Note: the PDK is modified. The flow below ran on IHP SG13G2 with a modified .lib file, in which the cells' delays, pin capacitances and power were randomly rescaled. The results are therefore not those of the original IHP SG13G2. The other PDK files (.lef, .gds, wire RC) are unchanged.

$ cat src/rtl/uart_tx.sv
// uart_tx: transmit half of a UART link.
// Accepts a word through a valid/ready handshake and sends it as:
// start bit, data bits LSB first, an optional even-parity bit, then stop bits.
// Every bit lasts exactly BAUD_DIV clocks. All outputs come straight from flops.
module uart_tx #(
    parameter int BAUD_DIV      = 434,  // clk cycles per serial bit, 2..65535
    parameter int DATA_BITS     = 8,    // data bits per frame, 5..9
    parameter int ENABLE_PARITY = 1,    // 1 inserts an even-parity bit
    parameter int STOP_BIT      = 1     // number of stop bits, 1..2
) (
    input  logic                 clk,
    input  logic                 rst,
    input  logic                 tx_valid,
    input  logic [DATA_BITS-1:0] tx_data,
    output logic                 tx_ready,
    output logic                 tx,
    output logic                 busy,
    output logic                 tx_done
);

    typedef enum logic [2:0] {
        IDLE   = 3'd0,
        START  = 3'd1,
        DATA   = 3'd2,
        PARITY = 3'd3,
        STOP   = 3'd4
    } state_e;

    // Terminal counts, sized to match the counters they are compared with.
    localparam logic [15:0] BAUD_LAST = 16'(BAUD_DIV - 1);
    localparam logic [3:0]  BIT_LAST  = 4'(DATA_BITS - 1);
    localparam logic        STOP_LAST = 1'(STOP_BIT - 1);

    state_e               state_q,    state_d;
    logic [15:0]          baud_cnt_q, baud_cnt_d;
    logic [3:0]           bit_cnt_q,  bit_cnt_d;
    logic                 stop_cnt_q, stop_cnt_d;
    logic [DATA_BITS-1:0] shift_q,    shift_d;
    logic                 parity_q,   parity_d;
    logic                 tx_q,       tx_d;
    logic                 tx_ready_q, tx_ready_d;
    logic                 busy_q,     busy_d;
    logic                 tx_done_q,  tx_done_d;
    logic                 baud_last;

    assign baud_last = (baud_cnt_q == BAUD_LAST);

    // Next-state and next-output logic; outputs are decided one cycle ahead
    // so the line changes on the same edge as the state.
    always_comb begin
        // NOTE: every _d gets a default (hold, or 0 for the done pulse) before
        // the case, so no path leaves a variable unassigned and no latch forms.
        state_d    = state_q;
        baud_cnt_d = baud_cnt_q;
        bit_cnt_d  = bit_cnt_q;
        stop_cnt_d = stop_cnt_q;
        shift_d    = shift_q;
        parity_d   = parity_q;
        tx_d       = tx_q;
        tx_ready_d = tx_ready_q;
        busy_d     = busy_q;
        tx_done_d  = 1'b0;

        case (state_q)
            IDLE: begin
                tx_d       = 1'b1;
                tx_ready_d = 1'b1;
                busy_d     = 1'b0;
                baud_cnt_d = '0;
                bit_cnt_d  = '0;
                stop_cnt_d = 1'b0;
                if (tx_valid) begin
                    shift_d    = tx_data;
                    parity_d   = ^tx_data;
                    state_d    = START;
                    tx_d       = 1'b0;
                    tx_ready_d = 1'b0;
                    busy_d     = 1'b1;
                end
            end

            START: begin
                baud_cnt_d = baud_last ? 16'd0 : baud_cnt_q + 16'd1;
                if (baud_last) begin
                    state_d = DATA;
                    tx_d    = shift_q[0];
                end
            end

            DATA: begin
                baud_cnt_d = baud_last ? 16'd0 : baud_cnt_q + 16'd1;
                if (baud_last) begin
                    shift_d = shift_q >> 1;
                    if (bit_cnt_q == BIT_LAST) begin
                        bit_cnt_d = '0;
                        if (ENABLE_PARITY != 0) begin
                            state_d = PARITY;
                            tx_d    = parity_q;
                        end else begin
                            state_d = STOP;
                            tx_d    = 1'b1;
                        end
                    end else begin
                        bit_cnt_d = bit_cnt_q + 4'd1;
                        tx_d      = shift_q[1];
                    end
                end
            end

            PARITY: begin
                baud_cnt_d = baud_last ? 16'd0 : baud_cnt_q + 16'd1;
                if (baud_last) begin
                    state_d = STOP;
                    tx_d    = 1'b1;
                end
            end

            STOP: begin
                baud_cnt_d = baud_last ? 16'd0 : baud_cnt_q + 16'd1;
                tx_d       = 1'b1;
                if (baud_last) begin
                    if (stop_cnt_q == STOP_LAST) begin
                        stop_cnt_d = 1'b0;
                        state_d    = IDLE;
                        tx_ready_d = 1'b1;
                        busy_d     = 1'b0;
                        tx_done_d  = 1'b1;
                    end else begin
                        stop_cnt_d = stop_cnt_q + 1'b1;
                    end
                end
            end

            default: begin
                // Unused encodings fall back to a quiet idle line.
                state_d    = IDLE;
                tx_d       = 1'b1;
                tx_ready_d = 1'b1;
                busy_d     = 1'b0;
                baud_cnt_d = '0;
                bit_cnt_d  = '0;
                stop_cnt_d = 1'b0;
            end
        endcase
    end

    // State and output registers with synchronous reset to an idle line.
    always_ff @(posedge clk) begin
        // NOTE: flops use non-blocking assignments so every register samples
        // the pre-edge values; the comb block above uses blocking ones.
        if (rst) begin
            state_q    <= IDLE;
            baud_cnt_q <= '0;
            bit_cnt_q  <= '0;
            stop_cnt_q <= 1'b0;
            shift_q    <= '0;
            parity_q   <= 1'b0;
            tx_q       <= 1'b1;
            tx_ready_q <= 1'b1;
            busy_q     <= 1'b0;
            tx_done_q  <= 1'b0;
        end else begin
            state_q    <= state_d;
            baud_cnt_q <= baud_cnt_d;
            bit_cnt_q  <= bit_cnt_d;
            stop_cnt_q <= stop_cnt_d;
            shift_q    <= shift_d;
            parity_q   <= parity_d;
            tx_q       <= tx_d;
            tx_ready_q <= tx_ready_d;
            busy_q     <= busy_d;
            tx_done_q  <= tx_done_d;
        end
    end

    assign tx       = tx_q;
    assign tx_ready = tx_ready_q;
    assign busy     = busy_q;
    assign tx_done  = tx_done_q;

endmodule

$ cat config.mk
export PLATFORM = ihp-sg13g2
export DESIGN_NAME = uart_tx
export DESIGN_NICKNAME = d
export VERILOG_FILES = /design/src/rtl/uart_tx.sv
export SDC_FILE = /design/constraint.sdc
export NUM_CORES = 1
export LEC_CHECK = 0
export BUFFER_PORTS_ARGS = -buffer_cell sg13g2_buf_2
export CAP_MARGIN = 0
export CORE_ASPECT_RATIO = 1.2
export CORE_MARGIN = 20
export CORE_UTILIZATION = 25
export CTS_CLUSTER_DIAMETER = 80
export CTS_CLUSTER_SIZE = 4
export DETAILED_ROUTE_END_ITERATION = 12
export GPL_TIMING_DRIVEN = 0
export LIB_FILES = /design/modified/sg13g2_stdcell_typ_1p20V_25C.lib
export SLEW_MARGIN = 20
export SYNTH_ARGS = -nofsm -noshare
export SYNTH_HDL_FRONTEND = slang
export SYNTH_SLANG_ARGS = --single-unit
$ cat constraint.sdc
create_clock -name clk -period 1.1 [get_ports clk]
set_clock_uncertainty 0.1 [all_clocks]
set_input_delay 0 -clock clk [delete_from_list [all_inputs] [get_ports clk]]
set_output_delay 0 -clock clk [all_outputs]
set_load 0.01 [all_outputs]
$ cat ihp-sg13g2_excerpts/config.mk
# Excerpt of ihp-sg13g2/config.mk
# A value set with ?= is a default, which the design's own settings replace.
export DONT_USE_CELLS += \
sg13g2_lgcp_1 \
sg13g2_sighold \
sg13g2_slgcp_1 \
sg13g2_dfrbp_2
export IO_PLACER_V ?= Metal2
export IO_PLACER_H ?= Metal3
export CORE_MARGIN ?= 17.5
export PLACE_DENSITY ?= 0.65
export MIN_ROUTING_LAYER    ?= Metal2
export MAX_ROUTING_LAYER    ?= Metal5
$ cat ihp-sg13g2_excerpts/tech.lef
# Excerpt of ihp-sg13g2/lef/sg13g2_tech.lef
LAYER Metal1
  TYPE ROUTING ;
  DIRECTION HORIZONTAL ;
  PITCH 0.42 ;
  WIDTH 0.16 ;
END Metal1
LAYER Metal2
  TYPE ROUTING ;
  DIRECTION VERTICAL ;
  PITCH 0.48 ;
  WIDTH 0.20 ;
END Metal2
LAYER Metal3
  TYPE ROUTING ;
  DIRECTION HORIZONTAL ;
  PITCH 0.42 ;
  WIDTH 0.20 ;
END Metal3
LAYER Metal4
  TYPE ROUTING ;
  DIRECTION VERTICAL ;
  PITCH 0.48 ;
  WIDTH 0.20 ;
END Metal4
LAYER Metal5
  TYPE ROUTING ;
  DIRECTION HORIZONTAL ;
  PITCH 0.42 ;
  WIDTH 0.20 ;
END Metal5
# Excerpt of ihp-sg13g2/lef/sg13g2_stdcell.lef
SITE CoreSite
  CLASS CORE ;
  SIZE 0.48 BY 3.78 ;
END CoreSite
$ cat ihp-sg13g2_excerpts/setRC.tcl
# Excerpt of ihp-sg13g2/setRC.tcl
# kohm/um and pF/um, for estimates until the routed wires are extracted.
set_layer_rc -layer Metal2 -resistance 2.53519E-03 -capacitance 1.69121E-04
set_layer_rc -layer Metal3 -resistance 1.54329E-03 -capacitance 1.82832E-04
set_layer_rc -layer Metal4 -resistance 6.31424E-04 -capacitance 1.66454E-04
set_layer_rc -layer Metal5 -resistance 6.84051E-04 -capacitance 8.57431E-05
set_wire_rc -signal -resistance 2.07259E-03 -capacitance 1.73072E-04
set_wire_rc -clock -resistance 2.48603E-03 -capacitance 1.44812E-04
$ cat ihp-sg13g2_excerpts/modified/cells.lib
/* Modified .lib (not the original IHP SG13G2 values) */
/* An excerpt, not the whole library; the values are the modified ones that the flow read. It holds,
   for a selection of cell families, the type with the most total area after synthesis (run 1). It
   also covers part of the worst setup path after layout (run 1). Some of that path's arcs have
   their delay table, with only the index points near the path's slews and loads. Where several
   tables fit an arc's edges, the slowest sets its delay; tables that set no delay on this path are
   left out. Further tables are examples, with their first few index points only. Other cells,
   attributes and tables are omitted. */
/* /design/modified/sg13g2_stdcell_typ_1p20V_25C.lib (modified) */
library (sg13g2_stdcell_typ_1p20V_25C) {
  delay_model : table_lookup;
  capacitive_load_unit (1,pf);
  leakage_power_unit : "1pW";
  time_unit : "1ns";
  voltage_unit : "1V";
  nom_voltage : 1.2;
  power_lut_template (POWER_7x7ds1) {
    variable_1 : input_transition_time;
    variable_2 : total_output_net_capacitance;
  }
  lu_table_template (TIMING_DELAY_7x7ds1) {
    variable_1 : input_net_transition;
    variable_2 : total_output_net_capacitance;
  }
  power_lut_template (passive_POWER_7x1ds1) {
    variable_1 : input_transition_time;
  }
  cell (sg13g2_a21oi_1) {
    area : 9.072;
    pin (Y) {
      direction : "output";
      function : "!((A1*A2)+B1)";
      timing () {
        related_pin : "A1";
        timing_sense : negative_unate;
        timing_type : combinational;
        cell_fall (TIMING_DELAY_7x7ds1) {
          index_1 ("0.0186, 0.0966");
          index_2 ("0.001, 0.0234, 0.039");
          values ( \
            "0.0311949, 0.106079, 0.156659", \
            "0.0542198, 0.139267, 0.190304" \
          );
        }
      }
    }
    pin (A1) {
      direction : "input";
      capacitance : 0.00274267;
    }
    pin (A2) {
      direction : "input";
      capacitance : 0.00277504;
    }
    pin (B1) {
      direction : "input";
      capacitance : 0.00261924;
    }
  }
  cell (sg13g2_a21oi_2) {
    area : 14.5152;
    cell_leakage_power : 130.499;
    pin (Y) {
      direction : "output";
      function : "!((A1*A2)+B1)";
    }
    pin (A1) {
      direction : "input";
      capacitance : 0.00528987;
    }
    pin (A2) {
      direction : "input";
      capacitance : 0.00553305;
    }
    pin (B1) {
      direction : "input";
      capacitance : 0.0051325;
    }
  }
  cell (sg13g2_and2_1) {
    area : 9.072;
    pin (X) {
      direction : "output";
      function : "(A*B)";
      timing () {
        related_pin : "A";
        timing_sense : positive_unate;
        timing_type : combinational;
        cell_rise (TIMING_DELAY_7x7ds1) {
          index_1 ("0.0186, 0.0966");
          index_2 ("0.001, 0.0234");
          values ( \
            "0.0616567, 0.125626", \
            "0.0915931, 0.156468" \
          );
        }
      }
    }
    pin (A) {
      direction : "input";
      capacitance : 0.00221203;
    }
    pin (B) {
      direction : "input";
      capacitance : 0.00220642;
    }
  }
  cell (sg13g2_and3_1) {
    area : 12.7008;
    cell_leakage_power : 115.863;
    pin (X) {
      direction : "output";
      function : "(A*B*C)";
    }
    pin (A) {
      direction : "input";
      capacitance : 0.00220608;
    }
    pin (B) {
      direction : "input";
      capacitance : 0.00218754;
    }
    pin (C) {
      direction : "input";
      capacitance : 0.00219456;
    }
  }
  cell (sg13g2_buf_1) {
    area : 7.2576;
    cell_leakage_power : 95.9758;
    pin (X) {
      direction : "output";
      function : "A";
    }
    pin (A) {
      direction : "input";
      capacitance : 0.00239919;
    }
  }
  cell (sg13g2_buf_2) {
    area : 9.072;
    pin (X) {
      direction : "output";
      function : "A";
      timing () {
        related_pin : "A";
        timing_sense : positive_unate;
        timing_type : combinational;
        cell_rise (TIMING_DELAY_7x7ds1) {
          index_1 ("0.0186, 0.0966, 0.174, 0.3294");
          index_2 ("0.001, 0.0468");
          values ( \
            "0.0319589, 0.0719351", \
            "0.0532998, 0.0938921", \
            "0.0671078, 0.108545", \
            "0.0870914, 0.130939" \
          );
        }
      }
    }
    pin (A) {
      direction : "input";
      capacitance : 0.00277642;
    }
  }
  cell (sg13g2_dfrbpq_1) {
    area : 48.9888;
    cell_leakage_power : 245.048;
    pin (Q) {
      direction : "output";
      function : "IQ";
      timing () {
        related_pin : "CLK";
        timing_sense : non_unate;
        timing_type : rising_edge;
        cell_rise (TIMING_DELAY_7x7ds1) {
          index_1 ("0.0186, 0.0966");
          index_2 ("0.001, 0.0234, 0.039");
          values ( \
            "0.0984766, 0.13958, 0.166869", \
            "0.122146, 0.163612, 0.190974" \
          );
        }
      }
    }
    pin (CLK) {
      direction : "input";
      capacitance : 0.00224344;
      internal_power () {
        rise_power (passive_POWER_7x1ds1) {
          index_1 ("0.0186, 0.0966, 0.174");
          values ( \
            "0.0079537, 0.00767556, 0.00769457" \
          );
        }
      }
    }
    pin (D) {
      direction : "input";
      capacitance : 0.00114989;
    }
    pin (RESET_B) {
      direction : "input";
      capacitance : 0.00412019;
    }
    ff (IQ,IQN) {
      clear : "RESET_B'";
      clocked_on : "CLK";
      next_state : "D";
    }
  }
  cell (sg13g2_inv_1) {
    area : 5.4432;
    cell_leakage_power : 27.0914;
    pin (Y) {
      direction : "output";
      function : "!(A)";
      timing () {
        related_pin : "A";
        timing_sense : negative_unate;
        timing_type : combinational;
        cell_rise (TIMING_DELAY_7x7ds1) {
          index_1 ("0.0186, 0.0966");
          index_2 ("0.001, 0.0234, 0.039");
          values ( \
            "0.0150122, 0.0619747, 0.09354", \
            "0.0290784, 0.0929867, 0.12581" \
          );
        }
      }
    }
    pin (A) {
      direction : "input";
      capacitance : 0.0029248;
    }
  }
  cell (sg13g2_mux2_1) {
    area : 18.144;
    cell_leakage_power : 199.535;
    pin (X) {
      direction : "output";
      function : "(!S*A0)+(S*A1)";
      timing () {
        related_pin : "A0";
        timing_sense : positive_unate;
        timing_type : combinational;
        cell_rise (TIMING_DELAY_7x7ds1) {
          index_1 ("0.0186, 0.0966");
          index_2 ("0.001, 0.0234, 0.039");
          values ( \
            "0.0777625, 0.147273, 0.190965", \
            "0.112718, 0.182556, 0.226343" \
          );
        }
      }
    }
    pin (A0) {
      direction : "input";
      capacitance : 0.00286397;
    }
    pin (A1) {
      direction : "input";
      capacitance : 0.00297115;
    }
    pin (S) {
      direction : "input";
      capacitance : 0.00520182;
    }
  }
  cell (sg13g2_nand3b_1) {
    area : 12.7008;
    cell_leakage_power : 57.8453;
    pin (Y) {
      direction : "output";
      function : "!(!A_N*B*C)";
    }
    pin (A_N) {
      direction : "input";
      capacitance : 0.00226701;
    }
    pin (B) {
      direction : "input";
      capacitance : 0.00303255;
    }
    pin (C) {
      direction : "input";
      capacitance : 0.00304964;
    }
  }
  cell (sg13g2_nand4_1) {
    area : 10.8864;
    pin (Y) {
      direction : "output";
      function : "!(A*B*C*D)";
      timing () {
        related_pin : "C";
        timing_sense : negative_unate;
        timing_type : combinational;
        cell_fall (TIMING_DELAY_7x7ds1) {
          index_1 ("0.0186, 0.0966, 0.174");
          index_2 ("0.001, 0.0234");
          values ( \
            "0.0451381, 0.146555", \
            "0.0597588, 0.163648", \
            "0.0699749, 0.178507" \
          );
        }
      }
    }
    pin (A) {
      direction : "input";
      capacitance : 0.00292845;
    }
    pin (B) {
      direction : "input";
      capacitance : 0.00307055;
    }
    pin (C) {
      direction : "input";
      capacitance : 0.00308965;
    }
    pin (D) {
      direction : "input";
      capacitance : 0.00305933;
    }
  }
  cell (sg13g2_nor2_1) {
    area : 7.2576;
    cell_leakage_power : 46.4372;
    pin (Y) {
      direction : "output";
      function : "!(A+B)";
      internal_power () {
        related_pin : "B";
        rise_power (POWER_7x7ds1) {
          index_1 ("0.0186, 0.0966, 0.174");
          index_2 ("0.001, 0.0234, 0.039");
          values ( \
            "0.00176056, 0.00208986, 0.00209184", \
            "0.00169482, 0.00189022, 0.00191822", \
            "0.00181627, 0.00187279, 0.0018878" \
          );
        }
      }
    }
    pin (A) {
      direction : "input";
      capacitance : 0.00340556;
    }
    pin (B) {
      direction : "input";
      capacitance : 0.00326935;
    }
  }
  cell (sg13g2_nor4_2) {
    area : 21.7728;
    pin (Y) {
      direction : "output";
      function : "!(A+B+C+D)";
      timing () {
        related_pin : "B";
        timing_sense : negative_unate;
        timing_type : combinational;
        cell_rise (TIMING_DELAY_7x7ds1) {
          index_1 ("0.0186, 0.0966");
          index_2 ("0.001, 0.0468, 0.078");
          values ( \
            "0.0925697, 0.331652, 0.492179", \
            "0.114642, 0.35488, 0.515728" \
          );
        }
      }
    }
    pin (A) {
      direction : "input";
      capacitance : 0.00644995;
    }
    pin (B) {
      direction : "input";
      capacitance : 0.00640322;
    }
    pin (C) {
      direction : "input";
      capacitance : 0.00635271;
    }
    pin (D) {
      direction : "input";
      capacitance : 0.00619805;
    }
  }
  cell (sg13g2_o21ai_1) {
    area : 9.072;
    cell_leakage_power : 72.1848;
    pin (Y) {
      direction : "output";
      function : "!((A1+A2)*B1)";
      timing () {
        related_pin : "B1";
        timing_sense : negative_unate;
        timing_type : combinational;
        when : "(!A1 * A2)";
        cell_rise (TIMING_DELAY_7x7ds1) {
          index_1 ("0.0186, 0.0966");
          index_2 ("0.001, 0.0234, 0.039");
          values ( \
            "0.0196585, 0.0778973, 0.117113", \
            "0.037494, 0.110442, 0.150511" \
          );
        }
      }
    }
    pin (A1) {
      direction : "input";
      capacitance : 0.00310183;
    }
    pin (A2) {
      direction : "input";
      capacitance : 0.00307335;
    }
    pin (B1) {
      direction : "input";
      capacitance : 0.00295286;
    }
  }
  cell (sg13g2_or2_1) {
    area : 9.072;
    cell_leakage_power : 51.7028;
    pin (X) {
      direction : "output";
      function : "(A+B)";
      timing () {
        related_pin : "A";
        timing_sense : positive_unate;
        timing_type : combinational;
        cell_rise (TIMING_DELAY_7x7ds1) {
          index_1 ("0.0186, 0.0966");
          index_2 ("0.001, 0.0234, 0.039");
          values ( \
            "0.035511, 0.0770748, 0.104438", \
            "0.0589242, 0.100818, 0.128214" \
          );
        }
      }
    }
    pin (A) {
      direction : "input";
      capacitance : 0.00239469;
    }
    pin (B) {
      direction : "input";
      capacitance : 0.00222821;
    }
  }
  cell (sg13g2_tiehi) {
    area : 7.2576;
    cell_leakage_power : 51.6788;
    pin (L_HI) {
      direction : "output";
      function : "1";
    }
  }
  cell (sg13g2_xnor2_1) {
    area : 14.5152;
    cell_leakage_power : 171.395;
    pin (Y) {
      direction : "output";
      function : "!(A^B)";
      timing () {
        related_pin : "A";
        timing_sense : non_unate;
        timing_type : combinational;
        cell_rise (TIMING_DELAY_7x7ds1) {
          index_1 ("0.0186, 0.0966");
          index_2 ("0.001, 0.0234");
          values ( \
            "0.0467806, 0.160317", \
            "0.0704665, 0.187981" \
          );
        }
      }
      internal_power () {
        related_pin : "B";
        rise_power (POWER_7x7ds1) {
          index_1 ("0.0186, 0.0966");
          index_2 ("0.001, 0.0234, 0.039");
          values ( \
            "0.00540917, 0.00538669, 0.00526397", \
            "0.00517988, 0.00528708, 0.00526103" \
          );
        }
      }
    }
    pin (A) {
      direction : "input";
      capacitance : 0.00545314;
    }
    pin (B) {
      direction : "input";
      capacitance : 0.00493566;
    }
  }
}
(results with the modified .lib)
# [The excerpt's cells in the synthesized netlist (run 1)]
[synth_cells_by_type] cell="dfrbpq_1" count=36 total_area_um2=1763.6
[synth_cells_by_type] cell="nor2_1" count=29 total_area_um2=210.5
[synth_cells_by_type] cell="xnor2_1" count=14 total_area_um2=203.2
[synth_cells_by_type] cell="mux2_1" count=9 total_area_um2=163.3
[synth_cells_by_type] cell="o21ai_1" count=15 total_area_um2=136.1
[synth_cells_by_type] cell="a21oi_2" count=8 total_area_um2=116.1
[synth_cells_by_type] cell="nand3b_1" count=9 total_area_um2=114.3
[synth_cells_by_type] cell="a21oi_1" count=11 total_area_um2=99.8
[synth_cells_by_type] cell="nand4_1" count=6 total_area_um2=65.3
[synth_cells_by_type] cell="nor4_2" count=3 total_area_um2=65.3
[synth_cells_by_type] cell="buf_1" count=6 total_area_um2=43.5
[synth_cells_by_type] cell="inv_1" count=7 total_area_um2=38.1
[synth_cells_by_type] cell="buf_2" count=3 total_area_um2=27.2
[synth_cells_by_type] cell="or2_1" count=3 total_area_um2=27.2
[synth_cells_by_type] cell="and3_1" count=1 total_area_um2=12.7
[synth_cells_by_type] cell="and2_1" count=1 total_area_um2=9.1
[synth_cells_by_type] cell="tiehi" count=1 total_area_um2=7.3
[synth_cells_by_type] cell="types not in the excerpt (10)" count=47 total_area_um2=469.9
[synth_cells_by_type] cell="all cells" count=209 total_area_um2=3572.6

# [Worst setup path after layout (run 1), arc by arc]
# With extracted wires. A load is pins plus wire; the timer also models wire resistance, so a delay can differ from the table's value at that load.
[layout_path_start] path_type="register to register" launch_clock_arrival_ns=0.1164
[layout_path_arcs] cell="dfrbpq_1" pins="CLK -> Q" edges="rise -> rise" input_wire_delay_ns=0.0000 in_slew_ns=0.0206 output_load_pF=0.0176 cell_delay_ns=0.1293
[layout_path_arcs] cell="and2_1" pins="A -> X" edges="rise -> rise" input_wire_delay_ns=0.0002 in_slew_ns=0.0499 output_load_pF=0.0037 cell_delay_ns=0.0815
[layout_path_arcs] cell="buf_2" pins="A -> X" edges="rise -> rise" input_wire_delay_ns=0.0000 in_slew_ns=0.0274 output_load_pF=0.0280 cell_delay_ns=0.0578
[layout_path_arcs] cell="nand4_1" pins="C -> Y" edges="rise -> fall" input_wire_delay_ns=0.0002 in_slew_ns=0.0379 output_load_pF=0.0056 cell_delay_ns=0.0696
[layout_path_arcs] cell="buf_4" pins="A -> X" edges="fall -> fall" input_wire_delay_ns=0.0000 in_slew_ns=0.0593 output_load_pF=0.0224 cell_delay_ns=0.0550
[layout_path_arcs] cell="nor4_2" pins="B -> Y" edges="fall -> rise" input_wire_delay_ns=0.0005 in_slew_ns=0.0183 output_load_pF=0.0070 cell_delay_ns=0.1239
[layout_path_arcs] cell="buf_2" pins="A -> X" edges="rise -> rise" input_wire_delay_ns=0.0000 in_slew_ns=0.1053 output_load_pF=0.0466 cell_delay_ns=0.0945
[layout_path_arcs] cell="buf_2" pins="A -> X" edges="rise -> rise" input_wire_delay_ns=0.0017 in_slew_ns=0.0584 output_load_pF=0.0131 cell_delay_ns=0.0535
[layout_path_arcs] cell="buf_1" pins="A -> X" edges="rise -> rise" input_wire_delay_ns=0.0000 in_slew_ns=0.0220 output_load_pF=0.0333 cell_delay_ns=0.0820
[layout_path_arcs] cell="a21oi_1" pins="A1 -> Y" edges="rise -> fall" input_wire_delay_ns=0.0006 in_slew_ns=0.0804 output_load_pF=0.0040 cell_delay_ns=0.0605
[layout_path_arcs] cell="o21ai_1" pins="B1 -> Y" edges="fall -> rise" input_wire_delay_ns=0.0000 in_slew_ns=0.0419 output_load_pF=0.0029 cell_delay_ns=0.0302
[layout_path_end] t_arrival_ns=0.9577 required_time_ns=1.0379 setup_slack_ns=0.0802

(results with the modified .lib)
==> results of run 1 <==
==> flip-flops by register name (all words and copies together) (netlist names) <==
signal,flops
bit_cnt_q,4
tx_ready,1
tx_done,1
baud_cnt_q,16
shift_q,8
state_q,3
parity_q,1
tx,1
busy,1
==> power by group through the flow <==
stage | registers (mW) | clock network, mW | logic [mW]
6_report | 1.32 | 0.561 | 0.155
5_1_grt | 1.33 | 0.636 | 0.178
4_1_cts | 1.33 | 0.589 | 0.153
3_5_place_dp | 1.33 | 0 | 0.146
3_3_place_gp | 1.33 | 0 | 0.136
2_1_floorplan | 1.33 | 0 | 0.0918
==> Yosys cell counts <==
master | count | share of area (%)
o21ai_1 | 15 | 3.8
nor4_1 | 3 | 0.91
xnor2_1 | 14 | 5.7
a21oi_1 | 11 | 2.8
a21oi_2 | 8 | 3.3
nor2_1 | 29 | 5.9
nand2b_1 | 4 | 1.0
tiehi | 1 | 0.20
or3_1 | 1 | 0.36
mux2_1 | 9 | 4.6
inv_1 | 7 | 1.1
dfrbpq_1 | 36 | 49
nor3_1 | 6 | 1.5
nand3b_1 | 9 | 3.2
a221oi_1 | 1 | 0.41
nor4_2 | 3 | 1.8
or2_1 | 3 | 0.76
buf_2 | 3 | 0.76
a21o_1 | 1 | 0.36
nand4_1 | 6 | 1.8
and3_1 | 1 | 0.36
buf_1 | 6 | 1.2
nand2_1 | 13 | 2.6
nor2b_1 | 2 | 0.51
nand3_1 | 7 | 1.8
xor2_1 | 9 | 3.7
and2_1 | 1 | 0.25
==> layer usage <==
metal	vias up	routed length (um)	global-route usage, %
Metal2	718	3648	9.506
Metal1	862	-	-
Metal4	0	175	0
Metal5	-	0	0
Metal3	32	2312	4.975
==> cell families (layout without fill, tap and decap cells) <==
family / count (synthesis) / in the layout / share of synthesized area, %
buffers and inverters: 16 / 59 / 3.047
and+or+nand+nor: 88 / 88 / 22.85
other: 1 / 36 / 0.2031
xor gates and xnor gates: 23 / 23 / 9.345
DFF: 36 / 36 / 49.37
muxes: 9 / 9 / 4.571
AOI/OAI and AO/OA: 36 / 36 / 10.61
==> how the worst max path moves through the flow <==
| stage | start | endpoint | slack, ps | depth (start not counted) |
|---|---|---|---|---|
| detailed placement | baud_cnt_q[7] | bit_cnt_q[1] | -40 | 9 |
| floorplan | baud_cnt_q[2] | shift_q[7] | 140 | 6 |
| global route | baud_cnt_q[7] | baud_cnt_q[6] | -6 | 10 |
| CTS | baud_cnt_q[12] | baud_cnt_q[11] | 0.5 | 8 |
| global placement | baud_cnt_q[12] | shift_q[7] | -90 | 6 |
| finish | baud_cnt_q[7] | bit_cnt_q[2] | 80 | 10 |
==> critical path, stage by stage (launching register included) <==
cell      delay, ps
dfrbpq_1        130
and2_1           80
buf_2            60
nand4_1          70
buf_4            60
nor4_2          120
buf_2            90
buf_2            50
buf_1            80
a21oi_1          60
o21ai_1          30
==> through the flow <==
| stage | setup TNS, ps | cell area [um^2] |
|---|---|---|
| global route | -15.35 | 4271 |
| floorplan | 0 | 3827 |
| detailed placement | -289.8 | 4019 |
| finish | 0 | 4271 |
| CTS | 0 | 4240 |
| global placement | -883.2 | 3954 |
==> area by class of cell <==
type,count,area [um^2],area share [%]
plain buffers,9,70.76,1.657
clock buffers,13,159.7,3.738
inverters,7,38.10,0.8921
multi-input cells,156,1696,39.72
flip-flops and latches,36,1764,41.29
tie cells,36,261.3,6.117
repair buffers,30,281.2,6.585
==> timing repair <==
| action | 4_1_cts | 5_1_grt |
|---|---|---|
| endpoints found under the setup margin | 8 | 17 |
| pin swaps | 1 | 2 |
| hold buffers | 3 | 0 |
| setup buffers | 1 | 3 |
| gates resized for setup | 2 | 0 |
| hold endpoints to repair | 12 | 0 |
==> results.json, run 1 <==
{
  "status": "finished, final reports clean",
  "worstPathArrival_ps": 960,
  "syn_area_per_cell_um2": 17.09,
  "yosysWarningCount": 1,
  "pwr-share-clk_pct": 27.5,
  "fmax_ghz": 0.9806,
  "ios": 15,
  "slew-limit-headroom_pct": 90.30,
  "intPower_mw": 1.656,
  "cp.required_ps": 1040,
  "initial_utilization_pct": 26.28,
  "hold_depth": 5,
  "p_per_area_mw_per_mm2": 477.8,
  "wl_per_cell_um": 21.38,
  "syn_inst": 209,
  "post-route-util_pct": 31.42,
  "ctsLongestPathBuffers": 2,
  "first_pass_iters": 4,
  "crit_path_start_kind": "register",
  "num_tap_cells": 0,
  "drt_iter0_drc": 72,
  "syn-cell-area_mm2": 0.003573,
  "antenna_found_initial": 0,
  "fillers": 910,
  "grt_start_max_net_pins": 9,
  "total_power_mw": 2.041,
  "finalSetupViolations": 0,
  "final_cell_mix": "36 x dfrbpq_1, 36 x tiehi, 28 x nor2_1, 20 x buf_1, 19 x buf_2",
  "fin_ws_ps": 80.22,
  "num_antenna_cells": 0,
  "timing.hold.ws_ps": 11.83,
  "worst_pin_slew_ps": 243.1,
  "path_clk_slew_ps": 20,
  "peakVddDrop_mv": 4.296,
  "min_to": "shift_q[6]",
  "min_from": "tx_valid",
  "grt_use_total_pct": 3.486,
  "hpwl_um": 4773,
  "chipHeight_um": 171.0,
  "drv_slew": 0,
  "critPathKind": "reg -> reg",
  "r2r_cells": 10,
  "cts_sinks": 36,
  "finalHoldViolCount": 0,
  "pre_cts_slack_ps": -40.74,
  "synth-seq-cells": 36,
  "worstPathMaxFanout": 8,
  "worstSetupEndpointType": "register",
  "grt-ovfl-total": 0,
  "r2r_setup_slack_ps": 80,
  "cts_tree": "done",
  "rows": 33,
  "drv_fanout": 0,
  "clk_latency_ps": 120,
  "switching_share_pct": 18.83,
  "via_count": 1612,
  "yosysUniqueCellTypes": 27,
  "reg2reg_from": "baud_cnt_q[7]",
  "coreArea_mm2": 0.01359,
  "drive_above_1_share_pct": 14.29,
  "p_seq_share_pct": 64.9,
  "post-route-drc-count": 0,
  "h-tree-depth": 3,
  "grt_pass1_vias": 1594,
  "period_share_pct": 92.71,
  "die_area_mm2": 0.02549,
  "ant_nets": 0,
  "p_comb_share_pct": 7.6,
  "port_buffers": 14,
  "placed_cells": 267,
  "switching_power_uw": 384.3,
  "die_width_um": 149.1,
  "period_needed_ps": 1020,
  "final_cells": 287,
  "ys_seq_area_share_pct": 49.37,
  "via_per_inst": 5.617,
  "routed_wirelength_um": 6136,
  "cts_buffers": 9,
  "grt_pass1_wl_um": 9792,
  "cts-root-buf": "buf_4",
  "hold_class": "in -> reg",
  "gp_congestion": 0.4531,
  "final_nets": 296,
  "p_leak_nw": 516.2,
  "rr_endpoint": "bit_cnt_q[2]",
  "area_growth_pct": 19.55,
  "cap_violations": 0
}
Power figures use the tool's default switching activity.
==> inputs of run 2 (changes only) <==
CELL_PAD_IN_SITES_DETAIL_PLACEMENT = 2   (was unset)
CELL_PAD_IN_SITES_GLOBAL_PLACEMENT = 2   (was unset)
PLACE_DENSITY = 0.56   (was unset)
SKIP_LAST_GASP = 1   (was unset)
(results with the modified .lib)
==> run 2 against run 1 <==
First-iteration DRC count is the same. Via count shrank 0.81%. Maximum frequency shrank 0.13%. Critical path type unchanged. Sequential share of layout area shrank 0.52 points. Design area grew 1.3%. Largest power group unchanged. Combinational power grew 4%. Non-clock buffer count grew 4. Critical endpoint unchanged.
==> results.json, run 2 (synthesis results as in run 1) <==
{
  "status": "finished, final reports clean",
  "h-tree-depth": 3,
  "min_to": "shift_q[4]",
  "reg_top3": "baud_cnt_q x16, shift_q x8, bit_cnt_q x4",
  "grt_pass1_vias": 1768,
  "placed_cells": 267,
  "rows": 33,
  "grt_start_max_net_pins": 9,
  "period_needed_ps": 1021,
  "die_width_um": 149.1,
  "r2r_setup_slack_ps": 80,
  "drv_fanout": 0,
  "cts_buffers": 9,
  "min_from": "tx_data[4]",
  "via_count": 1599,
  "critPathKind": "reg -> reg",
  "cp.required_ps": 1050,
  "initial_utilization_pct": 26.28,
  "post-route-drc-count": 0,
  "fmax_ghz": 0.9793,
  "cts-root-buf": "buf_4",
  "worstSetupEndpointType": "register",
  "num_antenna_cells": 0,
  "top_register": "baud_cnt_q",
  "cap_violations": 0,
  "rsz0062_at_grt": "true",
  "grt-ovfl-total": 0,
  "hold_depth": 4,
  "largest_reg_flops": 16,
  "gp_congestion": 0.4531,
  "finalHoldViolCount": 0,
  "p_leak_nw": 504.3,
  "area_growth_pct": 21.08,
  "clk_latency_ps": 120,
  "crit_path_start_kind": "register",
  "p_per_area_mw_per_mm2": 485.6,
  "final_cell_mix": "36 x dfrbpq_1, 36 x tiehi, 27 x nor2_1, 22 x buf_2, 21 x buf_1",
  "drt_iter0_drc": 72,
  "chipHeight_um": 171.0,
  "path_clk_slew_ps": 20,
  "r2r_cells": 10,
  "worstPathArrival_ps": 970,
  "wl_per_cell_um": 25.13,
  "hold_class": "in -> reg",
  "coreArea_mm2": 0.01359,
  "cts_sinks": 36,
  "reg2reg_from": "baud_cnt_q[7]",
  "finalSetupViolations": 0,
  "hpwl_um": 5410,
  "rr_endpoint": "bit_cnt_q[2]",
  "ios": 15,
  "ctsLongestPathBuffers": 2,
  "via_per_inst": 5.495,
  "final_cells": 291,
  "slew-limit-headroom_pct": 90.28,
  "drive_above_1_share_pct": 15.81,
  "period_share_pct": 92.83,
  "antenna_found_initial": 0,
  "port_buffers": 14,
  "timing.hold.ws_ps": 19.16,
  "first_pass_iters": 4,
  "drv_slew": 0,
  "die_area_mm2": 0.02549,
  "worstPathMaxFanout": 8,
  "grt_use_total_pct": 4.196,
  "tns_ps": 0,
  "routed_wirelength_um": 7313,
  "grt_pass1_wl_um": 11510,
  "worst_pin_slew_ps": 243.6,
  "num_tap_cells": 0,
  "cts_tree": "done",
  "final_nets": 300,
  "peakVddDrop_mv": 2.928,
  "ant_nets": 0
}
## run 2: cell count changes in the layout (fill, tap and decap cells not counted), sizes merged
cell         delta
buf             +3
dlygate4sd3     +1
## run 2: how the worst max path moves through the flow
stage	startpoint	to	slack, ps	depth (start not counted)
final	baud_cnt_q[7]	bit_cnt_q[2]	80	10
after floorplan	baud_cnt_q[2]	shift_q[7]	140	6
after global placement	baud_cnt_q[12]	shift_q[7]	-210	6
after detailed placement	baud_cnt_q[12]	bit_cnt_q[2]	-130	8
after global routing	baud_cnt_q[12]	bit_cnt_q[2]	-2	9
after CTS	baud_cnt_q[8]	bit_cnt_q[1]	30	10
## run 2: final cells by class
| class | instances | area [um^2] |
|---|---|---|
| clock buffer | 13 | 159.7 |
| inverter | 7 | 38.10 |
| timing repair buffer | 34 | 317.5 |
| fill | 982 | 9266 |
| buffer | 9 | 70.76 |
| tie | 36 | 261.3 |
| multi-input combinational | 156 | 1715 |
| sequential | 36 | 1764 |
## run 2: routing by layer
| metal | GRT usage (%) | vias to the layer above | share of wire, % | wire, um |
|---|---|---|---|---|
| Metal1 | - | 870 | - | - |
| Metal2 | 11.47 | 702 | 58 | 4249 |
| Metal3 | 5.967 | 27 | 39 | 2886 |
| Metal4 | 0 | 0 | 2.4 | 177 |
| Metal5 | 0 | - | 0 | 0 |
## run 2: where the power goes
part	switching, mW	internal (mW)
registers	0.0178	1.31
logic	0.101	0.0601
clock network	0.323	0.291
## run 2: timing repair
item                                    CTS  global route
gates resized for setup                   4             3
hold buffers                              4             0
endpoints found under the hold margin    13             0
pin swaps                                 2             1
endpoints found under the setup margin   20            16
setup buffers                             4             3
## run 2: critical path, cell delays in order, from the launching register on
cell and delay [ps]:
dfrbpq_1 130, and2_1 80, buf_2 60, nand4_1 60, buf_2 50, nor4_2 150, buf_2 100, buf_2 50
buf_2 70, a21oi_1 60, o21ai_1 30
## run 2: metrics by stage
| stage | setup slack, ps | power, mW | util [%] | instance area (um^2) |
|---|---|---|---|---|
| after CTS | 26.17 | 2.139 | 31.61 | 4297 |
| after floorplan | 136.3 | 1.421 | - | 3827 |
| after global routing | -2.042 | 2.216 | 31.82 | 4326 |
| after detailed placement | -130.7 | 1.486 | 29.57 | 4019 |
| after global placement | -209.2 | 1.479 | 29.09 | 3954 |
| final | 78.87 | 2.101 | 31.82 | 4326 |
==> inputs of run 3 (changes only) <==
CORE_MARGIN = 30   (was 20)
GPL_TIMING_DRIVEN = unset   (was 0)
(results with the modified .lib)
==> run 3 against run 2 <==
Sequential share of layout area rose by 0.52 points. Critical endpoint is now shift_q[6]. Total power decreased by 1.0%. Routed wire length decreased by 3.0%. Utilization down 1.2 points. Critical path type unchanged. Critical path depth down 2. Highest routed layer unchanged. Maximum frequency rose by 6.2%. Non-clock buffer count is 5 lower.
==> results.json, run 3 (synthesis results as in run 1) <==
{
  "status": "finished, final reports clean",
  "drive_above_1_share_pct": 13.99,
  "period_share_pct": 87.41,
  "hold_class": "in -> reg",
  "post-route-drc-count": 0,
  "slowest_stage": "dfrbpq_1",
  "p_per_area_mw_per_mm2": 486.9,
  "drv_slew": 0,
  "p_leak_nw": 527.5,
  "initial_utilization_pct": 25.62,
  "port_buffers": 14,
  "coreArea_mm2": 0.01394,
  "rsz0062_at_grt": "false",
  "chipHeight_um": 191.0,
  "slew-limit-headroom_pct": 89.95,
  "h-tree-depth": 3,
  "reg2reg_from": "baud_cnt_q[2]",
  "ctsLongestPathBuffers": 2,
  "largest_reg_flops": 16,
  "cts_sinks": 36,
  "peakVddDrop_mv": 10.64,
  "clk_latency_ps": 120,
  "ios": 15,
  "drv_fanout": 0,
  "grt_start_max_net_pins": 9,
  "grt_pass1_vias": 1748,
  "drt_iter0_drc": 38,
  "gp_congestion": 0.4696,
  "dr_wl_metal4_um": 12,
  "finalHoldViolCount": 0,
  "seqCellArea_mm2": 0.001764,
  "tns_ps": 0,
  "endpoint": "shift_q[6]",
  "worstPathArrival_ps": 910,
  "worst_pin_slew_ps": 251.9,
  "via_count": 1565,
  "cp_cell_sequence": "nor4_2 > nand4_1 > buf_4 > nor4_2 > buf_2 > buf_1 > o21ai_1 > a21oi_2",
  "drt-metal2-wl_um": 4408,
  "crit_buf_inv": 3,
  "worstPathMaxFanout": 8,
  "path_clk_slew_ps": 20,
  "grt-ovfl-total": 0,
  "first_pass_iters": 3,
  "area_growth_pct": 19.55,
  "die_area_mm2": 0.03229,
  "num_antenna_cells": 0,
  "rows": 34,
  "grt_use_total_pct": 3.313,
  "num_tap_cells": 0,
  "placed_cells": 268,
  "wl_metal3_um": 2672,
  "crit_family": "simple AND/OR/NAND/NOR gates",
  "via_per_inst": 5.472,
  "final_cell_mix": "36 x dfrbpq_1, 36 x tiehi, 29 x nor2_1, 19 x buf_1, 17 x buf_2",
  "cts_tree": "done",
  "crit_start": "baud_cnt_q[2]",
  "ant_nets": 0,
  "wl_per_cell_um": 24.80,
  "cp.required_ps": 1050,
  "routed_wirelength_um": 7093,
  "path_common_cell": "nor4_2",
  "final_cells": 286,
  "critPathKind": "reg -> reg",
  "top_register": "baud_cnt_q",
  "grt_pass1_wl_um": 11690,
  "finalSetupViolations": 0,
  "hpwl_um": 5359,
  "worstSetupEndpointType": "register",
  "period_needed_ps": 961.5,
  "fillers": 1009,
  "final_nets": 295,
  "r2r_cells": 8,
  "die_width_um": 169.1,
  "slowest_delay_ps": 130,
  "reg_top3": "baud_cnt_q x16, shift_q x8, bit_cnt_q x4",
  "cp.depth": 8,
  "r2r_setup_slack_ps": 140,
  "cap_violations": 0,
  "cts-root-buf": "buf_4",
  "antenna_found_initial": 0,
  "crit_path_start_kind": "register",
  "fmax_ghz": 1.040,
  "multi_input_comb_area_mm2": 0.001693,
  "rr_endpoint": "shift_q[6]",
  "cts_buffers": 9,
  "post_cts_resized": 0
}
-- run 3: how the worst min path moves through the flow --
stage | start | to | cells past startpoint
floorplan | tx_data[7] | shift_q[7] | 2
global placement | rst | tx_done | 2
detailed placement | rst | tx_done | 2
CTS | tx_data[5] | shift_q[5] | 4
global route | tx_data[2] | shift_q[2] | 4
finish | tx_data[5] | shift_q[5] | 4
-- run 3: timing repair --
action                                  4_1_cts  5_1_grt
endpoints found under the setup margin        0        5
setup buffers                                 0        2
endpoints found under the hold margin         7        0
hold buffers                                  3        0
-- run 3: area by class of cell --
cell class                      instances  area share (%)
Sequential cell                        36           41.29
Tie cell                               36           6.117
Timing Repair Buffer                   38           8.326
Inverter                                7          0.8921
Multi-Input combinational cell        156           39.63
Clock buffer                           13           3.738
-- run 3: per-stage QoR --
stage	cell area (um^2)	hold WS [ps]	power (mW)	worst slack [ps]	utilization (%)
3_3_place_gp	4033	-16.06	1.486	80.06	28.93
6_report	4271	15.24	2.080	138.5	30.64
2_1_floorplan	3827	-31.55	1.421	136.3	-
5_1_grt	4271	6.984	2.212	26.80	30.64
3_5_place_dp	4033	-9.909	1.486	43.37	28.93
4_1_cts	4242	5.264	2.119	33.63	30.43
-- run 3: routing by layer --
| layer | part of all wire, % | global-route usage [%] | up-vias |
|---|---|---|---|
| Metal4 | 0.17 | 0 | 0 |
| Metal3 | 38 | 4.424 | 6 |
| Metal2 | 62 | 9.403 | 694 |
| Metal5 | 0 | 0 | - |
| Metal1 | - | - | 865 |
-- run 3: tightest hold or removal path: cells and delay by family --
kind / cells / cell delay [ps]
buffers and inverters: 1 / 40
muxes: 1 / 110
AOI/OAI and AO/OA: 2 / 80
-- run 3: report_power, final --
part | switching, mW | internal (mW)
sequential | 0.0168 | 1.31
clock | 0.307 | 0.291
combinational | 0.0987 | 0.0581
total | 0.423 | 1.66
